--- src/rtl/match_sequencer_pkg.sv ---
// Shared types and defaults for the match sequencer and the VGA score display.
// The optional OVERTIME state is only reachable when OVERTIME_EN is defined.
package match_pkg;

  typedef enum logic [2:0] {
    IDLE       = 3'd0,
    KICKOFF    = 3'd1,
    PLAY       = 3'd2,
    GOAL_PAUSE = 3'd3,
    GAME_OVER  = 3'd4,
    OVERTIME   = 3'd5
  } phase_t;

  typedef enum logic [1:0] {
    WIN_NONE = 2'b00,
    WIN_BLUE = 2'b01,
    WIN_RED  = 2'b10,
    WIN_DRAW = 2'b11
  } winner_t;

  localparam int DEF_GOAL_POINTS   = 10;
  localparam int DEF_SCORE_MAX     = 120;
  localparam int DEF_MATCH_SECONDS = 180;
  localparam int SCORE_W           = 7;
  localparam int TIME_W            = 8;

  function automatic logic [SCORE_W-1:0] satAdd(input logic [SCORE_W-1:0] score,
                                                input int points, input int maxScore);
    int sum;
    sum = int'(score) + points;
    if (sum > maxScore) return SCORE_W'(maxScore);
    return SCORE_W'(sum);
  endfunction

  function automatic winner_t decideWinner(input logic [SCORE_W-1:0] blue,
                                           input logic [SCORE_W-1:0] red);
    if (blue > red) return WIN_BLUE;
    if (red > blue) return WIN_RED;
    return WIN_DRAW;
  endfunction

endpackage

--- src/rtl/match_sequencer_if.sv ---
// Game-controller side of the match sequencer: goal/start pulses in, phase,
// timer and score state out. master = game controller, slave = sequencer.
interface match_sequencer_if;
  logic       start;
  logic       goal_blue;
  logic       goal_red;
  logic [7:0] time_left;
  logic [6:0] blue_score;
  logic [6:0] red_score;
  logic       play_en;
  logic       ball_reset;
  logic [2:0] phase;
  logic       game_over;
  logic [1:0] winner;

  modport master (
    output start, goal_blue, goal_red,
    input  time_left, blue_score, red_score, play_en, ball_reset, phase, game_over, winner
  );

  modport slave (
    input  start, goal_blue, goal_red,
    output time_left, blue_score, red_score, play_en, ball_reset, phase, game_over, winner
  );
endinterface

--- src/rtl/match_sequencer_sec_prescaler.sv ---
// Divides clk into a one-cycle tick every TICKS_PER_SECOND cycles while run_i
// is high; also reused as the VGA blink timer.
module sec_prescaler #(
  parameter int TICKS_PER_SECOND = 50000000
) (
  input  logic clk,
  input  logic rst_n,
  input  logic clear_i,
  input  logic run_i,
  output logic tick_o
);

  localparam int CW = (TICKS_PER_SECOND > 1) ? $clog2(TICKS_PER_SECOND) : 1;
  localparam logic [CW-1:0] LAST = CW'(TICKS_PER_SECOND - 1);

  logic [CW-1:0] count_q;

  assign tick_o = run_i && (count_q == LAST);

  always_ff @(posedge clk or negedge rst_n) begin
    if (!rst_n) begin
      count_q <= '0;
    end else if (clear_i || !run_i || (count_q == LAST)) begin
      count_q <= '0;
    end else begin
      count_q <= count_q + CW'(1);
    end
  end

endmodule

--- src/rtl/match_sequencer.sv ---
// Quidditch match phase controller: kickoff, play, goal pauses, countdown and
// scoring. Define OVERTIME_EN to break ties with a sudden-death OVERTIME phase.
module match_sequencer
  import match_pkg::*;
#(
  parameter int TICKS_PER_SECOND   = 50000000,
  parameter int MATCH_SECONDS      = DEF_MATCH_SECONDS,
  parameter int GOAL_PAUSE_SECONDS = 3,
  parameter int KICKOFF_SECONDS    = 2,
  parameter int GOAL_POINTS        = DEF_GOAL_POINTS,
  parameter int SCORE_MAX          = DEF_SCORE_MAX
) (
  input logic              clk,
  input logic              rst_n,
  match_sequencer_if.slave bus
);

  localparam logic [TIME_W-1:0] MATCH_T   = TIME_W'(MATCH_SECONDS);
  localparam logic [3:0]        KICK_T    = 4'(KICKOFF_SECONDS);
  localparam logic [3:0]        PAUSE_T   = 4'(GOAL_PAUSE_SECONDS);

  phase_t              phase_q, phase_d;
  logic [TIME_W-1:0]   timeLeft_q, timeLeft_d;
  logic [SCORE_W-1:0]  blueScore_q, blueScore_d, redScore_q, redScore_d;
  logic [SCORE_W-1:0]  blueAdd, redAdd;
  logic [3:0]          pause_q, pause_d;
  logic                fromOvertime_q, fromOvertime_d;
  logic                ballPend_q, ballPend_d;
  logic                ballReset_q, playEn_q, gameOver_q;
  winner_t             winner_q, winner_d;
  logic                secTick, tickRun, tickClear, expiring;

  assign tickRun   = (phase_q == KICKOFF) || (phase_q == PLAY) ||
                     (phase_q == GOAL_PAUSE) || (phase_q == OVERTIME);
  assign tickClear = (phase_d != phase_q);
  assign expiring  = secTick && (timeLeft_q == TIME_W'(1));
  assign blueAdd   = bus.goal_blue ? satAdd(blueScore_q, GOAL_POINTS, SCORE_MAX) : blueScore_q;
  assign redAdd    = bus.goal_red  ? satAdd(redScore_q,  GOAL_POINTS, SCORE_MAX) : redScore_q;

  sec_prescaler #(
    .TICKS_PER_SECOND(TICKS_PER_SECOND)
  ) u_prescaler (
    .clk    (clk),
    .rst_n  (rst_n),
    .clear_i(tickClear),
    .run_i  (tickRun),
    .tick_o (secTick)
  );

  always_comb begin
    phase_d        = phase_q;
    timeLeft_d     = timeLeft_q;
    blueScore_d    = blueScore_q;
    redScore_d     = redScore_q;
    pause_d        = pause_q;
    fromOvertime_d = fromOvertime_q;
    winner_d       = winner_q;
    ballPend_d     = 1'b0;

    case (phase_q)
      IDLE, GAME_OVER: begin
        if (bus.start) begin
          phase_d        = KICKOFF;
          blueScore_d    = '0;
          redScore_d     = '0;
          timeLeft_d     = MATCH_T;
          pause_d        = KICK_T;
          fromOvertime_d = 1'b0;
          winner_d       = WIN_NONE;
          ballPend_d     = 1'b1;
        end
      end

      KICKOFF, GOAL_PAUSE: begin
        if (secTick) begin
          pause_d = pause_q - 4'd1;
          if (pause_q == 4'd1) begin
            phase_d        = fromOvertime_q ? OVERTIME : PLAY;
            fromOvertime_d = 1'b0;
          end
        end
      end

      PLAY: begin
        blueScore_d = blueAdd;
        redScore_d  = redAdd;
        if (secTick && (timeLeft_q != '0)) timeLeft_d = timeLeft_q - TIME_W'(1);
        // Expiry wins over a same-cycle goal: credit it, but take no pause.
        if (expiring) begin
          phase_d  = GAME_OVER;
          winner_d = decideWinner(blueAdd, redAdd);
`ifdef OVERTIME_EN
          if (blueAdd == redAdd) begin
            phase_d  = OVERTIME;
            winner_d = WIN_NONE;
          end
`endif
        end else if (bus.goal_blue || bus.goal_red) begin
          phase_d    = GOAL_PAUSE;
          pause_d    = PAUSE_T;
          ballPend_d = 1'b1;
        end
      end

`ifdef OVERTIME_EN
      OVERTIME: begin
        blueScore_d = blueAdd;
        redScore_d  = redAdd;
        if (bus.goal_blue && bus.goal_red) begin
          phase_d        = GOAL_PAUSE;
          pause_d        = PAUSE_T;
          fromOvertime_d = 1'b1;
          ballPend_d     = 1'b1;
        end else if (bus.goal_blue) begin
          phase_d  = GAME_OVER;
          winner_d = WIN_BLUE;
        end else if (bus.goal_red) begin
          phase_d  = GAME_OVER;
          winner_d = WIN_RED;
        end
      end
`endif

      default: phase_d = IDLE;
    endcase
  end

  // ball_reset trails the transition by one cycle via ballPend_q.
  always_ff @(posedge clk or negedge rst_n) begin
    if (!rst_n) begin
      phase_q        <= IDLE;
      timeLeft_q     <= MATCH_T;
      blueScore_q    <= '0;
      redScore_q     <= '0;
      pause_q        <= '0;
      fromOvertime_q <= 1'b0;
      winner_q       <= WIN_NONE;
      ballPend_q     <= 1'b0;
      ballReset_q    <= 1'b0;
      playEn_q       <= 1'b0;
      gameOver_q     <= 1'b0;
    end else begin
      phase_q        <= phase_d;
      timeLeft_q     <= timeLeft_d;
      blueScore_q    <= blueScore_d;
      redScore_q     <= redScore_d;
      pause_q        <= pause_d;
      fromOvertime_q <= fromOvertime_d;
      winner_q       <= winner_d;
      ballPend_q     <= ballPend_d;
      ballReset_q    <= ballPend_q;
      playEn_q       <= (phase_d == PLAY) || (phase_d == OVERTIME);
      gameOver_q     <= (phase_d == GAME_OVER);
    end
  end

  assign bus.phase      = phase_q;
  assign bus.time_left  = timeLeft_q;
  assign bus.blue_score = blueScore_q;
  assign bus.red_score  = redScore_q;
  assign bus.play_en    = playEn_q;
  assign bus.ball_reset = ballReset_q;
  assign bus.game_over  = gameOver_q;
  assign bus.winner     = winner_q;

endmodule

--- src/flat_wrapper.sv ---
// flat-port wrapper written by rule: the top's interface ports become plain ports
module match_sequencer_flat import match_pkg::*;
#(
  parameter int TICKS_PER_SECOND   = 50000000,
  parameter int MATCH_SECONDS      = DEF_MATCH_SECONDS,
  parameter int GOAL_PAUSE_SECONDS = 3,
  parameter int KICKOFF_SECONDS    = 2,
  parameter int GOAL_POINTS        = DEF_GOAL_POINTS,
  parameter int SCORE_MAX          = DEF_SCORE_MAX
)
  (clk, rst_n, bus_start, bus_goal_blue, bus_goal_red, bus_time_left, bus_blue_score, bus_red_score, bus_play_en, bus_ball_reset, bus_phase, bus_game_over, bus_winner);
  match_sequencer_if bus_i ();
  input logic clk;
  input logic rst_n;
  input wire logic [$bits(bus_i.start)-1:0] bus_start;
  input wire logic [$bits(bus_i.goal_blue)-1:0] bus_goal_blue;
  input wire logic [$bits(bus_i.goal_red)-1:0] bus_goal_red;
  output wire logic [$bits(bus_i.time_left)-1:0] bus_time_left;
  output wire logic [$bits(bus_i.blue_score)-1:0] bus_blue_score;
  output wire logic [$bits(bus_i.red_score)-1:0] bus_red_score;
  output wire logic [$bits(bus_i.play_en)-1:0] bus_play_en;
  output wire logic [$bits(bus_i.ball_reset)-1:0] bus_ball_reset;
  output wire logic [$bits(bus_i.phase)-1:0] bus_phase;
  output wire logic [$bits(bus_i.game_over)-1:0] bus_game_over;
  output wire logic [$bits(bus_i.winner)-1:0] bus_winner;
  assign bus_i.start = bus_start;
  assign bus_i.goal_blue = bus_goal_blue;
  assign bus_i.goal_red = bus_goal_red;
  assign bus_time_left = bus_i.time_left;
  assign bus_blue_score = bus_i.blue_score;
  assign bus_red_score = bus_i.red_score;
  assign bus_play_en = bus_i.play_en;
  assign bus_ball_reset = bus_i.ball_reset;
  assign bus_phase = bus_i.phase;
  assign bus_game_over = bus_i.game_over;
  assign bus_winner = bus_i.winner;
  match_sequencer #(.TICKS_PER_SECOND(TICKS_PER_SECOND), .MATCH_SECONDS(MATCH_SECONDS), .GOAL_PAUSE_SECONDS(GOAL_PAUSE_SECONDS), .KICKOFF_SECONDS(KICKOFF_SECONDS), .GOAL_POINTS(GOAL_POINTS), .SCORE_MAX(SCORE_MAX)) u_core (.clk(clk), .rst_n(rst_n), .bus(bus_i));
endmodule
--- config.mk ---
export PLATFORM = ihp-sg13g2
export DESIGN_NAME = match_sequencer_flat
export DESIGN_NICKNAME = d
export VERILOG_FILES = /design/src/rtl/match_sequencer_pkg.sv /design/src/rtl/match_sequencer_if.sv /design/src/rtl/match_sequencer_sec_prescaler.sv /design/src/rtl/match_sequencer.sv /design/src/flat_wrapper.sv
export SDC_FILE = /design/constraint.sdc
export NUM_CORES = 1
export LEC_CHECK = 0
export BUFFER_PORTS_ARGS = -buffer_cell sg13g2_buf_2
export CORE_ASPECT_RATIO = 0.6
export CORE_MARGIN = 35
export CORE_UTILIZATION = 45
export CTS_BUF_LIST = sg13g2_buf_16
export CTS_CLUSTER_SIZE = 8
export DETAILED_ROUTE_END_ITERATION = 6
export SLEW_MARGIN = 20
export SYNTH_ARGS = -nofsm -noshare
export SYNTH_HDL_FRONTEND = slang
export SYNTH_HIERARCHICAL = 1
export SYNTH_SLANG_ARGS = --single-unit
--- constraint.sdc ---
create_clock -name clk -period 2.8 [get_ports clk]
set_clock_uncertainty 0.15 [all_clocks]
set_input_delay 0.42 -clock clk [delete_from_list [all_inputs] [get_ports clk]]
set_output_delay 0.42 -clock clk [all_outputs]
set_load 0.005 [all_outputs]
==> results of run 1 <==
==> cells in the final DEF, fill, tap and decap left out <==
master / netlist / final
sg13g2_or2_2: 1 / 1
sg13g2_nand3b_1: 1 / 1
sg13g2_nor4_1: 9 / 9
sg13g2_nand3_1: 20 / 20
sg13g2_a21oi_1: 35 / 35
sg13g2_inv_1: 27 / 31
sg13g2_nor4_2: 3 / 3
sg13g2_nor2_1: 42 / 42
sg13g2_nor3_1: 17 / 17
sg13g2_a21o_1: 9 / 9
sg13g2_nand2_1: 35 / 35
sg13g2_and4_1: 4 / 4
sg13g2_inv_2: 1 / 1
sg13g2_buf_16: 0 / 17
sg13g2_nor2_2: 1 / 1
sg13g2_xor2_1: 16 / 16
sg13g2_and2_1: 11 / 11
sg13g2_inv_4: 2 / 2
sg13g2_buf_1: 10 / 34
sg13g2_xnor2_1: 11 / 11
sg13g2_o21ai_1: 28 / 28
sg13g2_or2_1: 2 / 2
sg13g2_nand2b_1: 12 / 12
sg13g2_nor2b_1: 11 / 11
sg13g2_a22oi_1: 6 / 6
sg13g2_a221oi_1: 7 / 7
sg13g2_and3_1: 7 / 7
sg13g2_or3_1: 5 / 5
sg13g2_dfrbpq_1: 60 / 60
sg13g2_buf_2: 4 / 34
sg13g2_nand4_1: 13 / 13
==> final cells by class <==
class | count | share of cell area
sequential | 60 | 0.393
inverter | 30 | 0.0235
clock inverter | 4 | 0.00291
clock buffer | 17 | 0.103
multi-input combinational | 306 | 0.403
timing repair buffer | 68 | 0.0742
==> state kept, by name, indices dropped and copies added (netlist names) <==
name / flops
u_core/bus.blue_score: 7
u_core/bus.phase: 2
u_core/bus.time_left: 8
u_core/ballPend_q: 1
u_core/bus.ball_reset: 1
u_core/pause_q: 4
u_core/bus.play_en: 1
u_core/bus.game_over: 1
u_core/u_prescaler/count_q: 26
u_core/bus.red_score: 7
u_core/bus.winner: 2
==> worst max-delay path, cell delays in order, from the launching register on <==
cell and delay (ps):
sg13g2_dfrbpq_1 210, sg13g2_nand2_1 110, sg13g2_nor3_1 200, sg13g2_nand4_1 220, sg13g2_nor3_1 180, sg13g2_buf_1 180, sg13g2_nand4_1 190, sg13g2_a221oi_1 240
sg13g2_nand3_1 130, sg13g2_nor2b_1 100, sg13g2_nand2b_1 100, sg13g2_inv_1 50, sg13g2_o21ai_1 160, sg13g2_buf_1 170, sg13g2_a21oi_1 90
==> worst max path at each step <==
stage	to	slack, ps	depth (start not counted)
2_1_floorplan	u_core/u_prescaler/count_q[13]	290	15
3_3_place_gp	u_core/u_prescaler/count_q[23]	390	14
3_5_place_dp	u_core/u_prescaler/count_q[22]	260	14
4_1_cts	u_core/u_prescaler/count_q[22]	180	14
5_1_grt	u_core/u_prescaler/count_q[21]	-3	14
6_report	u_core/u_prescaler/count_q[21]	200	14
==> layer usage <==
layer / vias to the layer above / track usage / wire [um]
Metal1: 1619 / - / -
Metal2: 1459 / 0.101 / 5730
Metal3: 54 / 0.0955 / 6930
Metal4: 2 / 0 / 276
Metal5: - / 0 / 4
==> cell families (layout without fill, tap and decap cells) <==
family	count (synthesis)	after routing
AO/OA/AOI/OAI	85	85
flip-flops	60	60
AND/OR/NAND/NOR	194	194
XOR/XNOR	27	27
buffers and inverters	46	119
==> stage by stage <==
step / setup TNS [ps] / hold slack (ps) / instance area (um2) / utilization / setup slack, ps
floorplan: 0 / 33.6 / 6270 / - / 288
global placement: 0 / 34.9 / 6660 / 0.503 / 393
detailed placement: 0 / 36.2 / 6660 / 0.503 / 265
CTS: 0 / 42.7 / 7450 / 0.563 / 180
global route: -2.85 / 46.1 / 7480 / 0.565 / -2.85
finish: 0 / 41.2 / 7480 / 0.565 / 205
==> power by group <==
| part | switching, uW | internal, uW |
|---|---|---|
| registers | 29.1 | 1220 |
| logic | 74.8 | 45.9 |
| clock network | 317 | 877 |
| total | 421 | 2140 |
==> timing repair <==
item                       CTS  global route
setup buffers                0             4
gates resized for setup      0             0
hold endpoints to repair     0             0
setup endpoints to repair    0            12
==> flow_summary.json, run 1 <==
{
  "number_of_max_fanout_violations_in_the_final_report": 1,
  "power_density_mw_per_mm2": 342,
  "grt.total_usage": 0.0490,
  "setup.reg_to_reg.worst_slack_ps": 200,
  "chipHeight_um": 161,
  "cts_buffers": 17,
  "yosysUniqueCellTypes": 31,
  "synth_top_area_share": 0.469,
  "synth.most_common_cell": "sg13g2_dfrbpq_1",
  "synthesis.yosys.warnings": 5,
  "worst_slew_pin_slew_ps": 430,
  "globalplace.congestion": 0.505,
  "final_layout_size_suffix_gt1_frac": 0.122,
  "finalHoldViolations": 0,
  "synthesis.area_mm2": 0.00627,
  "syn_inst": 412,
  "fin_crit_ps": 2600,
  "detail_route.wl_per_cell_um": 26.7,
  "std_cell_rows": 23,
  "min_path_type": "flop to flop",
  "ant_nets": 0,
  "data_arrival_time_of_the_critical_path_ps": 2530,
  "run_status": "finished, violations left",
  "worstRegToRegCells": 14,
  "whs_path_depth": 0,
  "synth_compound_gate_area_share": 0.136,
  "drt_total_wl_mm": 12.9,
  "synth.area.mux_share": 0,
  "ctsHoldBuffers": 0,
  "cts-root-buf": "sg13g2_buf_16",
  "synth-simple-area-share": 0.282,
  "layout_worst_path_cycle_share": 0.927,
  "hold_start": "u_core/ballPend_q",
  "worstReg2RegStart": "u_core/u_prescaler/count_q[21]",
  "place_inst": 460,
  "worstSetupPathType": "flop to flop",
  "floorplan.die_area_mm2": 0.0359,
  "cap_viol_max_count": 0,
  "critPathLaunch": "u_core/u_prescaler/count_q[21]",
  "ioPinCount": 35,
  "ys_dominant_reg_cell": "sg13g2_dfrbpq_1",
  "cp_data_required_time_ps": 2730,
  "vdd.ir_drop.worst_v": 0.00672,
  "vias": 3134,
  "p_total_uw": 2560,
  "viasPerCell": 6.46,
  "first_global_vias": 3264,
  "ys_seq_elements": 60,
  "multi_input_comb_area_mm2": 0.00302,
  "route.detailed.drc": 0,
  "syn_avg_cell_area_um2": 15.2,
  "worstPathMaxFanout": 6,
  "hold_end": "u_core/bus.ball_reset",
  "reg2reg_to": "u_core/u_prescaler/count_q[21]",
  "first_pass_grt_wire_length_mm": 20.3,
  "coreArea_mm2": 0.0132,
  "cts_tree": "built",
  "xor_xnor_fraction_of_synth_area": 0.0625,
  "num-fill-cells": 735,
  "clkTransAtPathRegs_ps": 20,
  "io_buffers": 34,
  "insertion_delay_ps": 210,
  "synth_comb_area_leader": "simple AND/OR/NAND/NOR gates",
  "htreeDepth": 4,
  "synth_top_area_cell": "sg13g2_dfrbpq_1",
  "num-nets-final": 488,
  "antennaDiodeCount": 0,
  "p_leak_uw": 0.402,
  "synthTopCellsByArea": "sg13g2_dfrbpq_1, sg13g2_a21oi_1, sg13g2_nor2_1",
  "initial_core_util": 0.474,
  "sequential_cell_area_mm2": 0.00294,
  "detailedRoute.firstIterationViolations": 186,
  "synth_top_cells_by_count": "sg13g2_dfrbpq_1, sg13g2_nor2_1, sg13g2_a21oi_1, sg13g2_nand2_1, sg13g2_o21ai_1",
  "final-instance-count-excl-fill": 485,
  "clock_tree.buffer_depth": 2,
  "grt_start_max_net_pins": 17,
  "setup.worst_path.end_class": "flop",
  "max_slew_margin_vs_limit": 0.828,
  "global_route.overflow_total": 0,
  "postSynthNetCount": 417,
  "drt_pre_antenna_iters": 4,
  "dieWidth_um": 222,
  "failed_checks": "fanout limit",
  "area_delta_synth_final_pct": 19.3,
  "setup_viol": 0,
  "max_freq_ghz": 0.385,
  "n_tap_cell": 0,
  "yosysSeqAreaShare": 0.469,
  "clock_sinks": 60,
  "cp-start-kind": "flop",
  "slew_violations": 0,
  "antenna_found_initial": 0,
  "dp_hpwl_mm": 10.1
}
No activity file was read; power rests on OpenSTA's default activity.
==> inputs of run 2 (changes only) <==
--- a/config.mk
+++ b/config.mk
@@ -12,6 +12,7 @@
 export CTS_BUF_LIST = sg13g2_buf_16
 export CTS_CLUSTER_SIZE = 8
 export DETAILED_ROUTE_END_ITERATION = 6
+export PLACE_DENSITY_LB_ADDON = 0.1
 export SLEW_MARGIN = 20
 export SYNTH_ARGS = -nofsm -noshare
 export SYNTH_HDL_FRONTEND = slang
==> flow_summary.json, run 2 (synthesized netlist as in run 1, its figures left out) <==
{
  "worstRegToRegCells": 15,
  "vdd.ir_drop.worst_v": 0.00344,
  "reg2reg_to": "u_core/u_prescaler/count_q[13]",
  "htreeDepth": 4,
  "largest_register_ffs": 26,
  "ioPinCount": 35,
  "setup.worst_path.end_class": "flop",
  "detailedRoute.firstIterationViolations": 174,
  "first_pass_grt_wire_length_mm": 20.6,
  "cts-root-buf": "sg13g2_buf_16",
  "critPathLaunch": "u_core/u_prescaler/count_q[17]",
  "worstPathMaxFanout": 8,
  "internal_power_uw": 2130,
  "finalHoldViolations": 0,
  "setup_viol": 0,
  "crit_chain": "nand4_1 > nor3_2 > nand4_1 > nor3_2 > nand2_1 > nor4_1 > nor3_1 > a221oi_1 > nand3_1 > nor2b_1 > nand2b_1 > inv_1 > o21ai_1 > buf_1 > nor2_1",
  "sequential_cell_area_mm2": 0.00294,
  "io_buffers": 34,
  "viasPerCell": 6.43,
  "global_route.overflow_total": 0,
  "insertion_delay_ps": 210,
  "power.net_switching_uw": 406,
  "crit_buf_inv": 2,
  "dieWidth_um": 222,
  "number_of_max_fanout_violations_in_the_final_report": 1,
  "top_family_by_delay_on_critical_path": "simple AND/OR/NAND/NOR gates",
  "drt_pre_antenna_iters": 4,
  "grt_setup_unrepaired": "false",
  "min_path_type": "flop to flop",
  "data_arrival_time_of_the_critical_path_ps": 2460,
  "multi_input_comb_area_mm2": 0.00303,
  "sw_frac_of_total": 0.160,
  "setup.reg_to_reg.worst_slack_ps": 270,
  "critical_path_depth": 15,
  "ctsHoldBuffers": 0,
  "initial_core_util": 0.474,
  "drt_total_wl_mm": 12.9,
  "worstSetupPathType": "flop to flop",
  "cpPeakStageDelay_ps": 240,
  "power_density_mw_per_mm2": 340,
  "clkTransAtPathRegs_ps": 20,
  "worstReg2RegStart": "u_core/u_prescaler/count_q[17]",
  "p_clk_frac": 0.467,
  "post_dp_cell_area_mm2": 0.00666,
  "clock_tree.buffer_depth": 2,
  "route.detailed.drc": 0,
  "cts_buffers": 17,
  "cts_tree": "built",
  "antennaDiodeCount": 0,
  "cp_slowest_cell": "sg13g2_nand4_1",
  "failed_checks": "fanout limit",
  "leading_cell_type_in_the_layout_fill_and_taps_excluded": "sg13g2_dfrbpq_1",
  "first_global_vias": 3347,
  "seq_power_share": 0.489,
  "num-nets-final": 486,
  "p_leak_uw": 0.403,
  "coreArea_mm2": 0.0132,
  "area_delta_synth_final_pct": 19.3,
  "max_freq_ghz": 0.396,
  "chipHeight_um": 161,
  "final_layout_size_suffix_gt1_frac": 0.126,
  "num-fill-cells": 725,
  "grt_start_max_net_pins": 17,
  "worst_slew_pin_slew_ps": 427,
  "vias": 3108,
  "n_tap_cell": 0,
  "layout_worst_path_cycle_share": 0.902,
  "antenna_found_initial": 0,
  "power.combinational.fraction": 0.044,
  "cp-start-kind": "flop",
  "cp_data_required_time_ps": 2730,
  "detail_route.wl_per_cell_um": 26.8,
  "slew_violations": 0,
  "tns_ps": 0,
  "ant_nets": 0,
  "std_cell_rows": 23,
  "fin_crit_ps": 2530,
  "dp_hpwl_mm": 10.2,
  "cap_viol_max_count": 0,
  "largest_register": "u_core/u_prescaler/count_q",
  "cp-endpoint": "u_core/u_prescaler/count_q[13]",
  "globalplace.congestion": 0.494,
  "clock_sinks": 60,
  "max_slew_margin_vs_limit": 0.830,
  "finished_layout_cell_area_mm2": 0.00748,
  "layout.cells.most_common_list": "sg13g2_dfrbpq_1, sg13g2_nor2_1, sg13g2_nand2_1, sg13g2_a21oi_1, sg13g2_buf_2",
  "run_status": "finished, violations left",
  "grt.total_usage": 0.0500,
  "floorplan.die_area_mm2": 0.0359
}
run 2: worst register-to-register path: stages, from the launching register on:
cell and delay [ps]:
sg13g2_dfrbpq_1 210, sg13g2_nand4_1 140, sg13g2_nor3_2 170, sg13g2_nand4_1 240, sg13g2_nor3_2 150, sg13g2_nand2_1 80
sg13g2_nor4_1 180, sg13g2_nor3_1 90, sg13g2_a221oi_1 220, sg13g2_nand3_1 140, sg13g2_nor2b_1 90, sg13g2_nand2b_1 100
sg13g2_inv_1 50, sg13g2_o21ai_1 120, sg13g2_buf_1 180, sg13g2_nor2_1 90
run 2: through the flow:
stage	worst slack [ps]	hold WS [ps]	utilization	instances	total power (uW)
after floorplan	288	33.6	-	412	1320
after global placement	358	37.4	0.503	460	1360
after detailed placement	140	39.4	0.503	460	1360
after CTS	104	46.2	0.563	481	2560
after global routing	20.7	48.2	0.565	483	2610
final	273	44.6	0.565	483	2540
run 2: metal layers:
layer	GRT usage	vias to the layer above	wire length, um
Metal1	-	1616	-
Metal2	0.0981	1438	5630
Metal3	0.101	52	7110
Metal4	0	2	181
Metal5	0	-	5
run 2: power by group through the flow:
stage | clock network (uW) | logic, uW | registers (uW)
floorplan | 0 | 71.1 | 1250
global placement | 0 | 111 | 1250
detailed placement | 0 | 114 | 1250
CTS | 1200 | 113 | 1240
global route | 1240 | 125 | 1250
finish | 1190 | 112 | 1240
run 2: area by class of cell:
type	count	share of cell area
flip-flops and latches	60	0.393
clock buffers	17	0.103
multi-input cells	306	0.405
inverters	30	0.0235
clock inverters	4	0.00291
repair buffers	66	0.0723
run 2: timing repair:
| item | CTS | global route |
|---|---|---|
| setup buffers | 0 | 2 |
| resized for setup | 0 | 2 |
| endpoints found under the setup margin | 0 | 18 |
run 2: worst min path at each step:
| stage | startpoint | to | slack, ps | depth (start not counted) |
|---|---|---|---|---|
| final | u_core/ballPend_q | u_core/bus.ball_reset | 40 | 0 |
| after global routing | u_core/ballPend_q | u_core/bus.ball_reset | 50 | 0 |
| after CTS | u_core/ballPend_q | u_core/bus.ball_reset | 50 | 0 |
| after detailed placement | u_core/ballPend_q | u_core/bus.ball_reset | 40 | 0 |
| after global placement | u_core/ballPend_q | u_core/bus.ball_reset | 40 | 0 |
| after floorplan | u_core/ballPend_q | u_core/bus.ball_reset | 30 | 0 |
